===== config.mk =====
export PLATFORM = asap7
export DESIGN_NAME = fwd_hazard_unit
export DESIGN_NICKNAME = d
export VERILOG_FILES = /design/src/rtl/fwd_pkg.sv /design/src/rtl/fwd_port_sel.sv /design/src/rtl/fwd_hazard_unit.sv
export SDC_FILE = /design/constraint.sdc
export NUM_CORES = 1
export LEC_CHECK = 0
export BUFFER_PORTS_ARGS = -buffer_cell BUFx2_ASAP7_75t_R
export CORE_MARGIN = 1.5
export CORE_UTILIZATION = 36
export CORNER = BC
export CTS_BUF_LIST = BUFx8_ASAP7_75t_R BUFx16f_ASAP7_75t_R
export CTS_CLUSTER_DIAMETER = 25
export CTS_CLUSTER_SIZE = 25
export DETAILED_ROUTE_END_ITERATION = 12
export PLACE_DENSITY_LB_ADDON = 0.25
export SKIP_LAST_GASP = 1
export SYNTH_ARGS = -nofsm -noshare
export SYNTH_HDL_FRONTEND = slang
export SYNTH_SLANG_ARGS = --single-unit

===== constraint.sdc =====
# times in ps, capacitances in fF
create_clock -name clk -period 180 [get_ports clk]
set_input_delay 9 -clock clk [delete_from_list [all_inputs] [get_ports clk]]
set_output_delay 9 -clock clk [all_outputs]
set_load 2 [all_outputs]

===== src/rtl/fwd_pkg.sv =====
// Shared types and helpers for the operand-forwarding / load-use hazard unit.
package fwd_pkg;

  typedef enum logic {IDLE, WAIT} fwd_state_t;

  localparam int ZERO_REG_DEF = 31;

  function automatic logic [31:0] popcount(input logic [31:0] v);
    logic [31:0] n;
    n = '0;
    for (int b = 0; b < 32; b++) begin
      n = n + {31'd0, v[b]};
    end
    return n;
  endfunction

endpackage


===== src/rtl/fwd_port_sel.sv =====
// Per-source-operand forwarding selector: compares one source address against all
// write stages and picks the youngest eligible match, flagging load-blocked matches.
module fwd_port_sel
  import fwd_pkg::*;
#(
  parameter int DATA_W   = 64,
  parameter int REG_W    = 5,
  parameter int NUM_FWD  = 3,
  parameter int ZERO_REG = ZERO_REG_DEF,
  parameter int IDX_W    = (NUM_FWD > 1) ? $clog2(NUM_FWD) : 1
) (
  input  logic [REG_W-1:0]          src_addr,
  input  logic                      src_used,
  input  logic [DATA_W-1:0]         rf_data,
  input  logic [NUM_FWD-1:0]        stg_wr_en,
  input  logic [NUM_FWD*REG_W-1:0]  stg_wr_addr,
  input  logic [NUM_FWD*DATA_W-1:0] stg_wr_data,
  input  logic [NUM_FWD-1:0]        load_block,
  output logic [DATA_W-1:0]         data,
  output logic                      hit,
  output logic                      hazard,
  output logic [IDX_W-1:0]          hazard_idx
);

  logic [NUM_FWD-1:0] match;
  logic               not_zero;

  assign not_zero = (src_addr != REG_W'(ZERO_REG));

  always_comb begin
    for (int k = 0; k < NUM_FWD; k++) begin
      match[k] = src_used & stg_wr_en[k] & not_zero &
                 (stg_wr_addr[k*REG_W +: REG_W] == src_addr);
    end
  end

  // Walk oldest to youngest so the lowest matching stage overrides the rest.
  always_comb begin
    data       = rf_data;
    hit        = 1'b0;
    hazard     = 1'b0;
    hazard_idx = '0;
    for (int k = NUM_FWD - 1; k >= 0; k--) begin
      if (match[k]) begin
        if (load_block[k]) begin
          hazard     = 1'b1;
          hazard_idx = IDX_W'(k);
        end else begin
          hit  = 1'b1;
          data = stg_wr_data[k*DATA_W +: DATA_W];
        end
      end
    end
  end

endmodule


===== src/rtl/fwd_hazard_unit.sv =====
// Operand forwarding plus load-use stall FSM. Optional saturating statistics
// counters are built only when FWD_STATS_EN is defined; otherwise they read 0.
module fwd_hazard_unit
  import fwd_pkg::*;
#(
  parameter int DATA_W   = 64,
  parameter int REG_W    = 5,
  parameter int NUM_SRC  = 2,
  parameter int NUM_FWD  = 3,
  parameter int LOAD_LAT = 1,
  parameter int ZERO_REG = ZERO_REG_DEF
) (
  input  logic                      clk,
  input  logic                      reset,
  input  logic                      id_valid,
  input  logic [NUM_SRC*REG_W-1:0]  id_src_addr,
  input  logic [NUM_SRC-1:0]        id_src_used,
  input  logic [NUM_SRC*DATA_W-1:0] rf_data,
  input  logic [NUM_FWD-1:0]        stg_wr_en,
  input  logic [NUM_FWD*REG_W-1:0]  stg_wr_addr,
  input  logic [NUM_FWD*DATA_W-1:0] stg_wr_data,
  input  logic [NUM_FWD-1:0]        stg_is_load,
  input  logic                      flush,
  output logic [NUM_SRC*DATA_W-1:0] fwd_data,
  output logic [NUM_SRC-1:0]        fwd_hit,
  output logic                      stall,
  output logic                      bubble,
  output logic [31:0]               stat_fwd_cnt,
  output logic [31:0]               stat_stall_cnt
);

  localparam int IDX_W = (NUM_FWD > 1) ? $clog2(NUM_FWD) : 1;
  localparam int CNT_W = $clog2(LOAD_LAT + 1);

  logic [NUM_FWD-1:0] load_block;
  logic [NUM_SRC-1:0] port_haz;
  logic [IDX_W-1:0]   port_idx [NUM_SRC];
  logic [IDX_W-1:0]   haz_idx;
  logic               hazard;
  logic [CNT_W-1:0]   load_cnt;
  logic [CNT_W-1:0]   cnt;
  fwd_state_t         state;

  always_comb begin
    for (int k = 0; k < NUM_FWD; k++) begin
      load_block[k] = stg_is_load[k] & (k < LOAD_LAT);
    end
  end

  for (genvar i = 0; i < NUM_SRC; i++) begin : g_port
    fwd_port_sel #(
      .DATA_W   (DATA_W),
      .REG_W    (REG_W),
      .NUM_FWD  (NUM_FWD),
      .ZERO_REG (ZERO_REG),
      .IDX_W    (IDX_W)
    ) u_sel (
      .src_addr    (id_src_addr[i*REG_W +: REG_W]),
      .src_used    (id_src_used[i]),
      .rf_data     (rf_data[i*DATA_W +: DATA_W]),
      .stg_wr_en   (stg_wr_en),
      .stg_wr_addr (stg_wr_addr),
      .stg_wr_data (stg_wr_data),
      .load_block  (load_block),
      .data        (fwd_data[i*DATA_W +: DATA_W]),
      .hit         (fwd_hit[i]),
      .hazard      (port_haz[i]),
      .hazard_idx  (port_idx[i])
    );
  end

  // The youngest blocking load across all operands sets the longest stall.
  always_comb begin
    haz_idx = IDX_W'(NUM_FWD - 1);
    for (int i = 0; i < NUM_SRC; i++) begin
      if (port_haz[i] && (port_idx[i] < haz_idx)) haz_idx = port_idx[i];
    end
  end

  assign hazard   = id_valid & (|port_haz);
  assign load_cnt = CNT_W'(LOAD_LAT - 1 - int'(haz_idx));

  always_ff @(posedge clk or negedge reset) begin
    if (!reset) begin
      state <= IDLE;
      cnt   <= '0;
    end else if (flush) begin
      state <= IDLE;
      cnt   <= '0;
    end else begin
      case (state)
        IDLE: begin
          if (hazard) begin
            cnt <= load_cnt;
            if (load_cnt != '0) state <= WAIT;
          end
        end
        WAIT: begin
          cnt <= cnt - CNT_W'(1);
          if (cnt == CNT_W'(1)) state <= IDLE;
        end
        default: state <= IDLE;
      endcase
    end
  end

  // Stall must drop in the same cycle as flush or an asserted reset.
  assign stall  = reset & ~flush & ((state == WAIT) | hazard);
  assign bubble = stall;

`ifdef FWD_STATS_EN
  logic [31:0] fwd_cnt_q;
  logic [31:0] stall_cnt_q;

  function automatic logic [31:0] sat_add(input logic [31:0] a, input logic [31:0] b);
    logic [32:0] s;
    s = {1'b0, a} + {1'b0, b};
    return s[32] ? '1 : s[31:0];
  endfunction

  always_ff @(posedge clk or negedge reset) begin
    if (!reset) begin
      fwd_cnt_q   <= '0;
      stall_cnt_q <= '0;
    end else begin
      if (id_valid && !stall) fwd_cnt_q <= sat_add(fwd_cnt_q, popcount(32'(fwd_hit)));
      if (stall) stall_cnt_q <= sat_add(stall_cnt_q, 32'd1);
    end
  end

  assign stat_fwd_cnt   = fwd_cnt_q;
  assign stat_stall_cnt = stall_cnt_q;
`else
  assign stat_fwd_cnt   = '0;
  assign stat_stall_cnt = '0;
`endif

endmodule


# Word-level counts from Yosys, hierarchy flattened
# Index checks and enable logic that the tools add are counted.
# word_totals
elab_cells	69
register_bits	2
input_bits	357
# classes
addsub	2
muxes	29
n_reduce_logical	2
bitwise	24
n_lt_le_gt_ge	1
n_eq_ne	9
# op_table
op	n
$mux 64	8
$eq 5x5->1	6
$and 1x1->1	21
$mux 1	18
$ne 5x5->1 const B	2
$pmux 1 s2	2
$ne 3x3->1 const B	1
$lt 1x2->1 const A	1
$mux 2	1
$not 1->1	2
$reduce_or 2->1	1
$logic_and 1x1->1	1
$or 1x1->1	1
$sub 1x1->1 const A	1
$sub 1x1->1 const B	1

# Logic depth before layout (Yosys ltp)
# Gate-level depths: netlist (run 1).
# depth
word_depth	13
mapped_depth	7
depth_no_buf	5

# Modules after synthesis
# A second synthesis (run 1) with hierarchy kept.
# unflattened
cells_unflattened	1044
area_unflattened_um2	99.129
# modules_own_cells
mod	area_per_inst_um2	cells_each	seq_area_each_um2	instances
fwd_port_sel	46.087	480	0.000	2
fwd_hazard_unit	6.955	84	0.758	1

# Worst setup path after synthesis (run 1)
# Ideal clock, no wire load.
# synth_path
path_type	input port to output port
from	input port id_src_addr[8]
to	output port stall
setup_slack_ps	5.7
stages	7
t_required_ps	171.0
arrival_time_ps	165.3
n_path_buf	2
path_cell_list	AND5x1 NOR2x1 AND5x2 BUFx3 OA211x2 OA211x2 BUFx2
# synth_via
elab_chain_len	8
word_cells_on_any_way	9
# synth_rtl
element	line	rtl
from (decl)	fwd_hazard_unit.sv:16	input logic [NUM_SRC*REG_W-1:0] id_src_addr,
$ne 5x5->1	fwd_port_sel.sv:28	assign not_zero = (src_addr != REG_W'(ZERO_REG));
$and 1x1->1	fwd_port_sel.sv:32	match[k] = src_used & stg_wr_en[k] & not_zero &
$and 1x1->1 *	fwd_port_sel.sv:32	
$mux 1 *	fwd_port_sel.sv:44	if (match[k]) begin
$reduce_or 2->1 *	fwd_hazard_unit.sv:80	assign hazard = id_valid & (|port_haz);
$and 1x1->1 *	fwd_hazard_unit.sv:80	
$or 1x1->1 *	fwd_hazard_unit.sv:108	assign stall = reset & ~flush & ((state == WAIT) | hazard);
$and 1x1->1 *	fwd_hazard_unit.sv:108	
to (decl)	fwd_hazard_unit.sv:26	output logic stall,
# Mark *: on every way between the ends. The rest lies on a longest branch, timed or not.

# Final worst setup path (run 1)
# layout_path
from	input port id_src_addr[0]
to	output port fwd_data[40]
# layout_via
elab_chain_len	7
word_cells_on_any_way	14
# layout_rtl
element	line	rtl
$ne 5x5->1	fwd_port_sel.sv:28	
$and 1x1->1 (2 in series)	fwd_port_sel.sv:32	
$mux 64 (2 in series)	fwd_port_sel.sv:44	
$mux 64	fwd_port_sel.sv:45	if (load_block[k]) begin
$mux 64 *	fwd_port_sel.sv:44	
to (decl)	fwd_hazard_unit.sv:24	output logic [NUM_SRC*DATA_W-1:0] fwd_data,
# Marks and branches as above.

==> impl_metrics.py, run 1 <==
metrics = {
    "critical_path": {
        "reg2reg_slack_ps": 75,
        "ff2ff_path_depth": 4,
        "crit_buf_inv": 3,
        "critPathTopFamily": "simple AND/OR/NAND/NOR gates",
        "cp_max_fo": 32,
        "rr_endpoint": "cnt$_DFFE_PN0P_",
        "cp.depth": 8,
        "cp_cell_sequence": "BUFx3 > XOR2x2 > OR4x1 > OR3x1 > BUFx6f > OA21x2 > AO32x1 > BUFx2",
        "cp-end-kind": "output pin",
        "crit_path_top_delay_cell": "OR3x1",
        "startpoint_type": "input pin",
        "slowest_delay_ps": 28,
        "crit_type": "input pin to output pin",
        "crit_arrival_ps": 208,
        "worstPathRequired_ps": 171,
        "r2r-start": "cnt$_DFFE_PN0P_",
    },
    "floorplan": {
        "boundaryPins": 553,
        "fp.dieW_microns": 20.6,
        "dieArea_sq_um": 423,
        "start_util_pct": 36.7,
        "rows": 64,
        "die_h_microns": 20.6,
        "core_area_sq_um": 303,
    },
    "detailed_routing": {
        "wl_per_cell_microns": 3.35,
        "drt_iter0_markers": 483,
        "vias_per_cell": 8.53,
        "vias": 14100,
        "drc": 0,
        "m3_length_microns": 2370,
        "ant_nets": 0,
        "wl_microns": 5530,
        "dr.pass1.iters": 5,
        "m2_length_microns": 1770,
        "m4WireLength_microns": 894,
    },
    "synth": {
        "async_flop_share_pct": 100,
        "ys_seq_area_share_pct": 0.682,
        "synth_cells": 1008,
        "synth_area_sq_um": 111,
        "yosysMostFrequentCell": "BUFx2",
        "syn_avg_cell_area_sq_um": 0.110,
        "ys_types": 33,
        "synth.area.top_cells": "AO32x1, OA31x2, BUFx2, AOI211x1, AO221x1",
        "synth_top_area_share_pct": 13.4,
        "ys_seq_elements": 2,
        "yosysTopAreaCell": "AO32x1",
        "synth_warnings": 1,
        "ys.flop_type": "DFFASRHQNx1",
        "synthTopCellsByCount": "BUFx2, INVx1, AO32x1",
    },
    "sta": {
        "fin_tns_setup_ps": -3413,
        "hold_viol_final": 0,
        "rsz0062_at_grt": "yes",
        "setup_viol": 132,
        "fin_ws_ps": -37.1,
        "slew_headroom_pct": 73.8,
        "min_period_over_period_pct": 121,
        "slew_violations": 0,
        "worst_slew_pin_slew_ps": 83.9,
        "min_period_ps": 217,
        "timing.fmax_mhz": 4610,
        "finClkSkew_ps": 0.297,
    },
    "clocking": {
        "insertion_delay_ps": 30,
        "htree_num_levels": 1,
        "clkTransAtPathRegs_ps": 6,
        "root_buffer": "BUFx8",
        "numCtsBuffers": 3,
        "cts_sinks": 2,
        "cts_tree": "built",
        "cts_buffer_depth": 2,
    },
    "place": {
        "dp_hpwl_microns": 4140,
        "gp_congestion": 0.607,
        "dp_cells": 1597,
        "port_buffers": 486,
        "pre_cts_ws_ps": -35.4,
    },
    "global_routing": {
        "grt_pass1_wl_microns": 7890,
        "first_global_vias": 12900,
        "grt_usage_pct": 14.7,
        "overflow": 0,
        "grt_start_max_net_pins": 38,
    },
    "layout": {
        "seq_area_sq_um": 0.758,
        "final_cells": 1653,
        "nNetsFinal": 1884,
        "utilization_pct": 55.4,
        "antenna_cells": 0,
        "multi_input_area_sq_um": 88.1,
        "n_fill_cell": 1661,
        "synthToLayoutAreaGrowth_pct": 51.0,
        "drive_gt1_share_pct": 55.8,
    },
    "hold_path": {
        "hold_path.class": "input pin to asynchronous set/reset pin",
    },
    "flow_run": {
        "timing.max_cap.violations": 0,
    },
    "outcome": {
        "status": "complete, but fails checks",
        "violations": "negative setup slack",
    },
    "power_and_ir_drop": {
        "p_leak_nw": 114,
        "p_per_area_mw_per_mm2": 7010,
        "vdd_drop_max_uv": 1550,
    },
}
[kinds of logic (layout without fill, tap and decap cells)]
kind of cell              Yosys count  after routing  share of synthesized area, %
AOI/OAI and AO/OA                 460            460                          60.1
xor gates and xnor gates           32             32                          4.62
buffers and inverters             355            808                          20.6
DFF                                 2              2                         0.682
other                               2             66                        0.0787
and+or+nand+nor                   157            157                          13.9
[where the power goes]
part | total, mW | internal [mW] | switching, mW
sequential | 0.00910 | 0.00910 | 0
combinational | 1.08 | 0.565 | 0.515
clock | 0.0872 | 0.0747 | 0.0124
total | 1.18 | 0.649 | 0.528
[per-layer routing]
layer  vias to the layer above  global-route usage (%)
M3                        1651                    27.0
M1                        4901                       -
M7                           -                       0
M6                           0                       0
M5                           2                    7.32
M4                         420                    5.96
M2                        7122                    31.5
[through the flow]
step / power, mW / hold WS [ps] / instance area, sq um
6_report: 1.18 / 7.04 / 168
5_1_grt: 1.21 / 8.76 / 168
4_1_cts: 1.17 / 5.49 / 167
3_5_place_dp: 0.975 / 3.10 / 152
3_3_place_gp: 0.975 / 3.03 / 152
2_1_floorplan: 0.587 / -7.90 / 114
[sequential cells by signal (all words and copies together), names as in the netlist]
name   count
cnt        1
state      1
[worst max-delay path by stage]
| stage | start | to | slack, ps |
|---|---|---|---|
| final | id_src_addr[0] | fwd_data[40] | -37 |
| after global routing | id_src_addr[4] | fwd_data[28] | -38 |
| after CTS | id_src_addr[4] | fwd_data[49] | -32 |
| after detailed placement | id_src_addr[2] | fwd_data[35] | -35 |
| after global placement | id_src_addr[2] | fwd_data[35] | -33 |
| after floorplan | id_src_addr[8] | stall | 6 |
[worst reg2reg max path, stage delays in order, from the launching register on]
cell and delay, ps:
DFFASRHQNx1 45, INVx1 8, AND3x1 14, OAI21x1 6, AND3x1 19
[cell type report]
type                            instances  share of cell area [%]
Inverter                              138                    3.60
Multi-Input combinational cell        649                    52.5
Clock buffer                            3                   0.313
Tie cell                               66                    1.72
Sequential cell                         2                   0.451
Tap cell                              128                    2.22
Timing Repair Buffer                  667                    39.2
[layout by cell type (no fill, tap or decap), types with 14 or more instances in the layout]
master,netlist,layout
AOI211x1,65,65
XNOR2x2,18,18
BUFx6f,12,90
TIELOx1,1,64
OA21x2,64,64
INVx1,138,137
AND4x1,67,65
OA31x2,64,64
AND3x1,69,69
BUFx2,191,363
BUFx3,14,162
OAI22x1,64,64
AO32x1,128,128
AO221x1,64,64
XOR2x2,14,14
BUFx12f,0,42
[repair_timing]
item,4_1_cts,5_1_grt
gates resized for setup,277,15
cloned,31,2
hold buffers,4,0
pin swaps,147,63
setup endpoints to repair,132,132
endpoints found under the hold margin,4,0
setup buffers,14,6
Power figures use the tool's default switching activity.
==> run 2: changes to the inputs <==
Settings changed: CORE_UTILIZATION 36 to 45.
==> run 2 against run 1 <==
Effect of this change: the flow still finishes with violations (negative setup slack); register-to-register slack barely moved; routed wire length down 1.5%; non-clock buffer count up 28; cell area grew 0.57%.
==> impl_metrics.py, run 2 (same netlist as run 1, synthesis figures left out) <==
metrics = {
    "sta": {
        "min_period_ps": 214,
        "rsz0062_at_grt": "yes",
        "slew_violations": 0,
        "fin_ws_ps": -34.2,
        "worst_slew_pin_slew_ps": 69.3,
        "setup_viol": 132,
        "hold_viol_final": 0,
        "min_period_over_period_pct": 119,
        "timing.fmax_mhz": 4670,
        "slew_headroom_pct": 78.4,
        "finClkSkew_ps": 0.251,
    },
    "power_and_ir_drop": {
        "seqPwrFrac_pct": 0.8,
        "finalPower_mw": 1.18,
        "combPwrFrac_pct": 91.9,
        "p_sw_share_pct": 45.0,
        "p_sw_mw": 0.532,
        "internal-power_mw": 0.651,
        "vdd_drop_max_uv": 2310,
        "p_per_area_mw_per_mm2": 7000,
        "p_clk_share_pct": 7.3,
        "p_leak_nw": 113,
    },
    "critical_path": {
        "cp-end-kind": "output pin",
        "cp_max_fo": 32,
        "ff2ff_path_depth": 2,
        "worstPathRequired_ps": 171,
        "startpoint_type": "input pin",
        "crit_type": "input pin to output pin",
        "crit_arrival_ps": 205,
    },
    "place": {
        "port_buffers": 486,
        "post_dp_cell_area_sq_um": 152,
        "dp_cells": 1593,
        "dp_hpwl_microns": 4020,
        "gp_congestion": 0.618,
    },
    "global_routing": {
        "first_global_vias": 12500,
        "grt_usage_pct": 16.3,
        "overflow": 0,
        "grt_pass1_wl_microns": 7260,
        "grt_start_max_net_pins": 40,
    },
    "layout": {
        "n_fill_cell": 1320,
        "multi_input_area_sq_um": 88.3,
        "design_area_sq_um": 169,
        "nNetsFinal": 1913,
        "layout_common_cells": "BUFx2, BUFx3, INVx1, AO32x1, BUFx6f",
        "synthToLayoutAreaGrowth_pct": 51.9,
        "largestRegisters": "cnt x1, state x1",
        "layout_commonest_cell": "BUFx2",
        "seq_area_sq_um": 0.758,
        "final_cells": 1668,
        "drive_gt1_share_pct": 56.8,
        "utilization_pct": 70.1,
        "antenna_cells": 0,
    },
    "floorplan": {
        "start_util_pct": 46.1,
        "die_h_microns": 18.7,
        "fp.dieW_microns": 18.7,
        "boundaryPins": 553,
        "core_area_sq_um": 241,
        "dieArea_sq_um": 350,
        "rows": 57,
    },
    "clocking": {
        "cts_sinks": 2,
        "cts_buffer_depth": 2,
        "root_buffer": "BUFx8",
        "htree_num_levels": 1,
        "numCtsBuffers": 3,
        "insertion_delay_ps": 30,
        "cts_tree": "built",
        "clkTransAtPathRegs_ps": 6,
    },
    "detailed_routing": {
        "drc": 0,
        "drt_iter0_markers": 476,
        "wl_microns": 5450,
        "dr.pass1.iters": 7,
        "vias_per_cell": 8.66,
        "wl_per_cell_microns": 3.27,
        "ant_nets": 0,
        "vias": 14400,
    },
    "outcome": {
        "status": "complete, but fails checks",
        "violations": "negative setup slack",
    },
    "hold_path": {
        "hold_path.class": "input pin to asynchronous set/reset pin",
    },
    "flow_run": {
        "timing.max_cap.violations": 0,
    },
}
run 2: path summary, 6_finish.rpt:
path,start,to,slack (ps)
hold reg to reg,cnt$_DFFE_PN0P_,state$_DFF_PN0_,48
max in group asynchronous,reset,cnt$_DFFE_PN0P_,161
hold / removal,reset,state$_DFF_PN0_,8
min in group clk,flush,state$_DFF_PN0_,10
setup reg to reg,cnt$_DFFE_PN0P_,cnt$_DFFE_PN0P_,73
setup / recovery,id_src_addr[4],fwd_data[41],-34
run 2: area by class of cell:
| cell class | count | area share, % |
|---|---|---|
| Sequential cell | 2 | 0.449 |
| Tie cell | 66 | 1.71 |
| Tap cell | 114 | 1.97 |
| Clock buffer | 3 | 0.311 |
| Timing Repair Buffer | 695 | 39.7 |
| Inverter | 138 | 3.59 |
| Multi-Input combinational cell | 650 | 52.3 |
run 2: power groups by stage:
stage	Sequential, mW	Combinational, mW	Clock (mW)
floorplan	0.00922	0.577	0
global placement	0.00922	0.971	0
detailed placement	0.00922	0.975	0
CTS	0.00910	1.00	0.0869
global route	0.00909	1.12	0.0883
finish	0.00910	1.09	0.0868
run 2: repair_timing:
action,in CTS,in global routing
endpoints found under the setup margin,132,132
hold endpoints to repair,4,0
hold buffers,4,0
setup buffers,8,31
cloned,10,20
pin swaps,41,126
gates resized for setup,80,183
run 2: per-stage QoR:
step	TNS [ps]	hold slack (ps)	worst slack, ps
after floorplan	0	-7.90	5.72
after global placement	-2905	2.95	-29.3
after detailed placement	-3040	3.34	-30.9
after CTS	-2805	6.54	-26.1
after global routing	-3817	8.86	-35.3
final	-3516	8.02	-34.2
run 2: critical path, cell delays in order:
cell	delay, ps
BUFx12f	10
AND5x2	23
BUFx6f	14
OR5x2	47
BUFx12f	19
AO221x1	28
AO32x1	22
BUFx2	16
run 2: routing by layer:
metal,GRT usage [%],vias to the layer above,wire length (microns)
M1,-,4961,-
M2,35.0,7215,1610
M3,30.3,1833,2300
M4,6.94,429,1010
M5,8.00,8,531
M6,0,0,2
M7,0,-,0
==> run 3: changes to the inputs <==
Clock period 180 ps to 236 ps, I/O delays scaled along.
==> run 3 against run 2 <==
Effect of this change: die area is the same; cell count shrank 8.0%; via count shrank 7.0%; the run now ends clean; total power shrank 35%.
==> impl_metrics.py, run 3 (same netlist as run 1, synthesis figures left out) <==
metrics = {
    "outcome": {
        "status": "completed",
    },
    "critical_path": {
        "worstPathRequired_ps": 224,
        "crit_arrival_ps": 221,
        "startpoint_type": "input pin",
        "crit_type": "input pin to output pin",
        "cp_cell_sequence": "BUFx2 > XNOR2x2 > OA211x2 > AND5x2 > BUFx3 > AO32x1 > OAI22x1 > BUFx2",
        "cp-end-kind": "output pin",
        "crit_path_top_delay_cell": "AO32x1",
        "slowest_delay_ps": 38,
        "critPathTopFamily": "compound AO/OA/AOI/OAI gates",
        "cp_max_fo": 32,
        "crit_buf_inv": 3,
        "crit_path_frequent_cell": "BUFx2",
    },
    "global_routing": {
        "first_global_vias": 12100,
        "overflow": 0,
        "grt_pass1_wl_microns": 6890,
        "grt_usage_pct": 15.4,
        "grt_start_max_net_pins": 41,
    },
    "place": {
        "dp_hpwl_microns": 3780,
        "gp_congestion": 0.608,
        "pre_cts_ws_ps": 13.2,
        "port_buffers": 486,
        "post_dp_cell_area_sq_um": 145,
    },
    "sta": {
        "finClkSkew_ps": 0.234,
        "min_period_ps": 233,
        "fin_ws_ps": 2.90,
        "worst_slew_pin_slew_ps": 88.4,
        "timing.fmax_mhz": 4290,
        "slew_headroom_pct": 72.4,
        "setup_viol": 0,
        "slew_violations": 0,
        "rsz0062_at_grt": "no",
        "min_period_over_period_pct": 98.8,
        "hold_viol_final": 0,
        "fin_tns_setup_ps": 0,
    },
    "flow_run": {
        "timing.max_cap.violations": 0,
    },
    "detailed_routing": {
        "dr.pass1.iters": 4,
        "vias_per_cell": 8.76,
        "wl_per_cell_microns": 3.17,
        "drc": 0,
        "vias": 13400,
        "ant_nets": 0,
        "drt_iter0_markers": 547,
        "wl_microns": 4860,
    },
    "power_and_ir_drop": {
        "p_sw_share_pct": 48.3,
        "seqPwrFrac_pct": 0.9,
        "p_clk_share_pct": 8.5,
        "internal-power_mw": 0.399,
        "p_per_area_mw_per_mm2": 5310,
        "p_sw_mw": 0.373,
        "finalPower_mw": 0.772,
        "vdd_drop_max_uv": 1990,
        "combPwrFrac_pct": 90.6,
        "p_leak_nw": 80.3,
    },
    "layout": {
        "drive_gt1_share_pct": 52.3,
        "nNetsFinal": 1779,
        "synthToLayoutAreaGrowth_pct": 30.9,
        "design_area_sq_um": 146,
        "layout_commonest_cell": "BUFx2",
        "antenna_cells": 0,
        "layout_common_cells": "BUFx2, INVx1, AO32x1, AND3x1, AND4x1",
        "utilization_pct": 60.4,
        "largestRegisters": "cnt x1, state x1",
    },
    "clocking": {
        "insertion_delay_ps": 30,
        "cts_buffer_depth": 2,
        "cts_tree": "built",
        "root_buffer": "BUFx8",
        "numCtsBuffers": 3,
        "htree_num_levels": 1,
        "cts_sinks": 2,
        "clkTransAtPathRegs_ps": 6,
    },
    "floorplan": {
        "core_area_sq_um": 241,
        "start_util_pct": 46.1,
        "fp.dieW_microns": 18.7,
        "boundaryPins": 553,
        "dieArea_sq_um": 350,
        "rows": 57,
        "die_h_microns": 18.7,
    },
    "hold_path": {
        "hold_path.class": "input pin to asynchronous set/reset pin",
    },
}
-- run 3: cell count changes in the layout (fill, tap and decap cells not counted), moves of 11 or more --
cell and change:
BUFx3 -128, BUFx4f -11, BUFx12f -33, BUFx2 +102, BUFx6f -64
-- run 3: worst reg2reg max path, stage delays in order (launching register included) --
cell and delay (ps):
DFFASRHQNx1 46, INVx1 9, AND3x1 14, OAI21x1 6, AND3x1 19
-- run 3: path summary, 6_finish.rpt --
path                                 start               to  slack [ps]  cells after the start
min in group clk                     flush  cnt$_DFFE_PN0P_          13                      4
setup / recovery            id_src_addr[8]     fwd_data[95]           3                      8
setup reg to reg           cnt$_DFFE_PN0P_  cnt$_DFFE_PN0P_         128                      4
hold / removal                       reset  cnt$_DFFE_PN0P_          11                      4
hold reg to reg            cnt$_DFFE_PN0P_  state$_DFF_PN0_          48                      1
max in group asynchronous            reset  state$_DFF_PN0_         214                      4
-- run 3: what timing repair did --
item	in CTS	in global routing
setup buffers	0	1
hold endpoints to repair	3	0
gates resized for setup	0	1
setup endpoints to repair	0	28
hold buffers	4	0
-- run 3: power groups by stage --
stage / Sequential (mW) / Clock, mW / Combinational (mW)
after floorplan: 0.00703 / 0 / 0.440
after global placement: 0.00703 / 0 / 0.689
after detailed placement: 0.00703 / 0 / 0.691
after CTS: 0.00694 / 0.0660 / 0.695
after global routing: 0.00694 / 0.0676 / 0.723
final: 0.00694 / 0.0659 / 0.699
-- run 3: layer usage --
layer / part of all wire, % / routed length [microns] / GRT usage (%) / vias to the layer above
M1: - / - / - / 4691
M3: 41 / 1990 / 27.6 / 1585
M2: 30 / 1470 / 32.9 / 6753
M5: 11 / 521 / 8.17 / 4
M6: 0 / 0 / 0.106 / 0
M4: 18 / 875 / 7.24 / 404
M7: 0 / 0 / 0 / -
-- run 3: cell type report --
type | instances | area (sq um)
Sequential cell | 2 | 0.758
Inverter | 138 | 6.05
Tie cell | 66 | 2.89
Clock buffer | 3 | 0.525
Tap cell | 114 | 3.32
Fill cell | 1414 | 95.5
Timing Repair Buffer | 562 | 44.2
Multi-Input combinational cell | 649 | 87.7
-- run 3: metrics by stage --
step | hold slack (ps) | std cells
floorplan | -5.10 | 1072
global placement | 5.65 | 1526
detailed placement | 5.90 | 1526
CTS | 8.85 | 1533
global route | 11.6 | 1534
finish | 10.6 | 1534
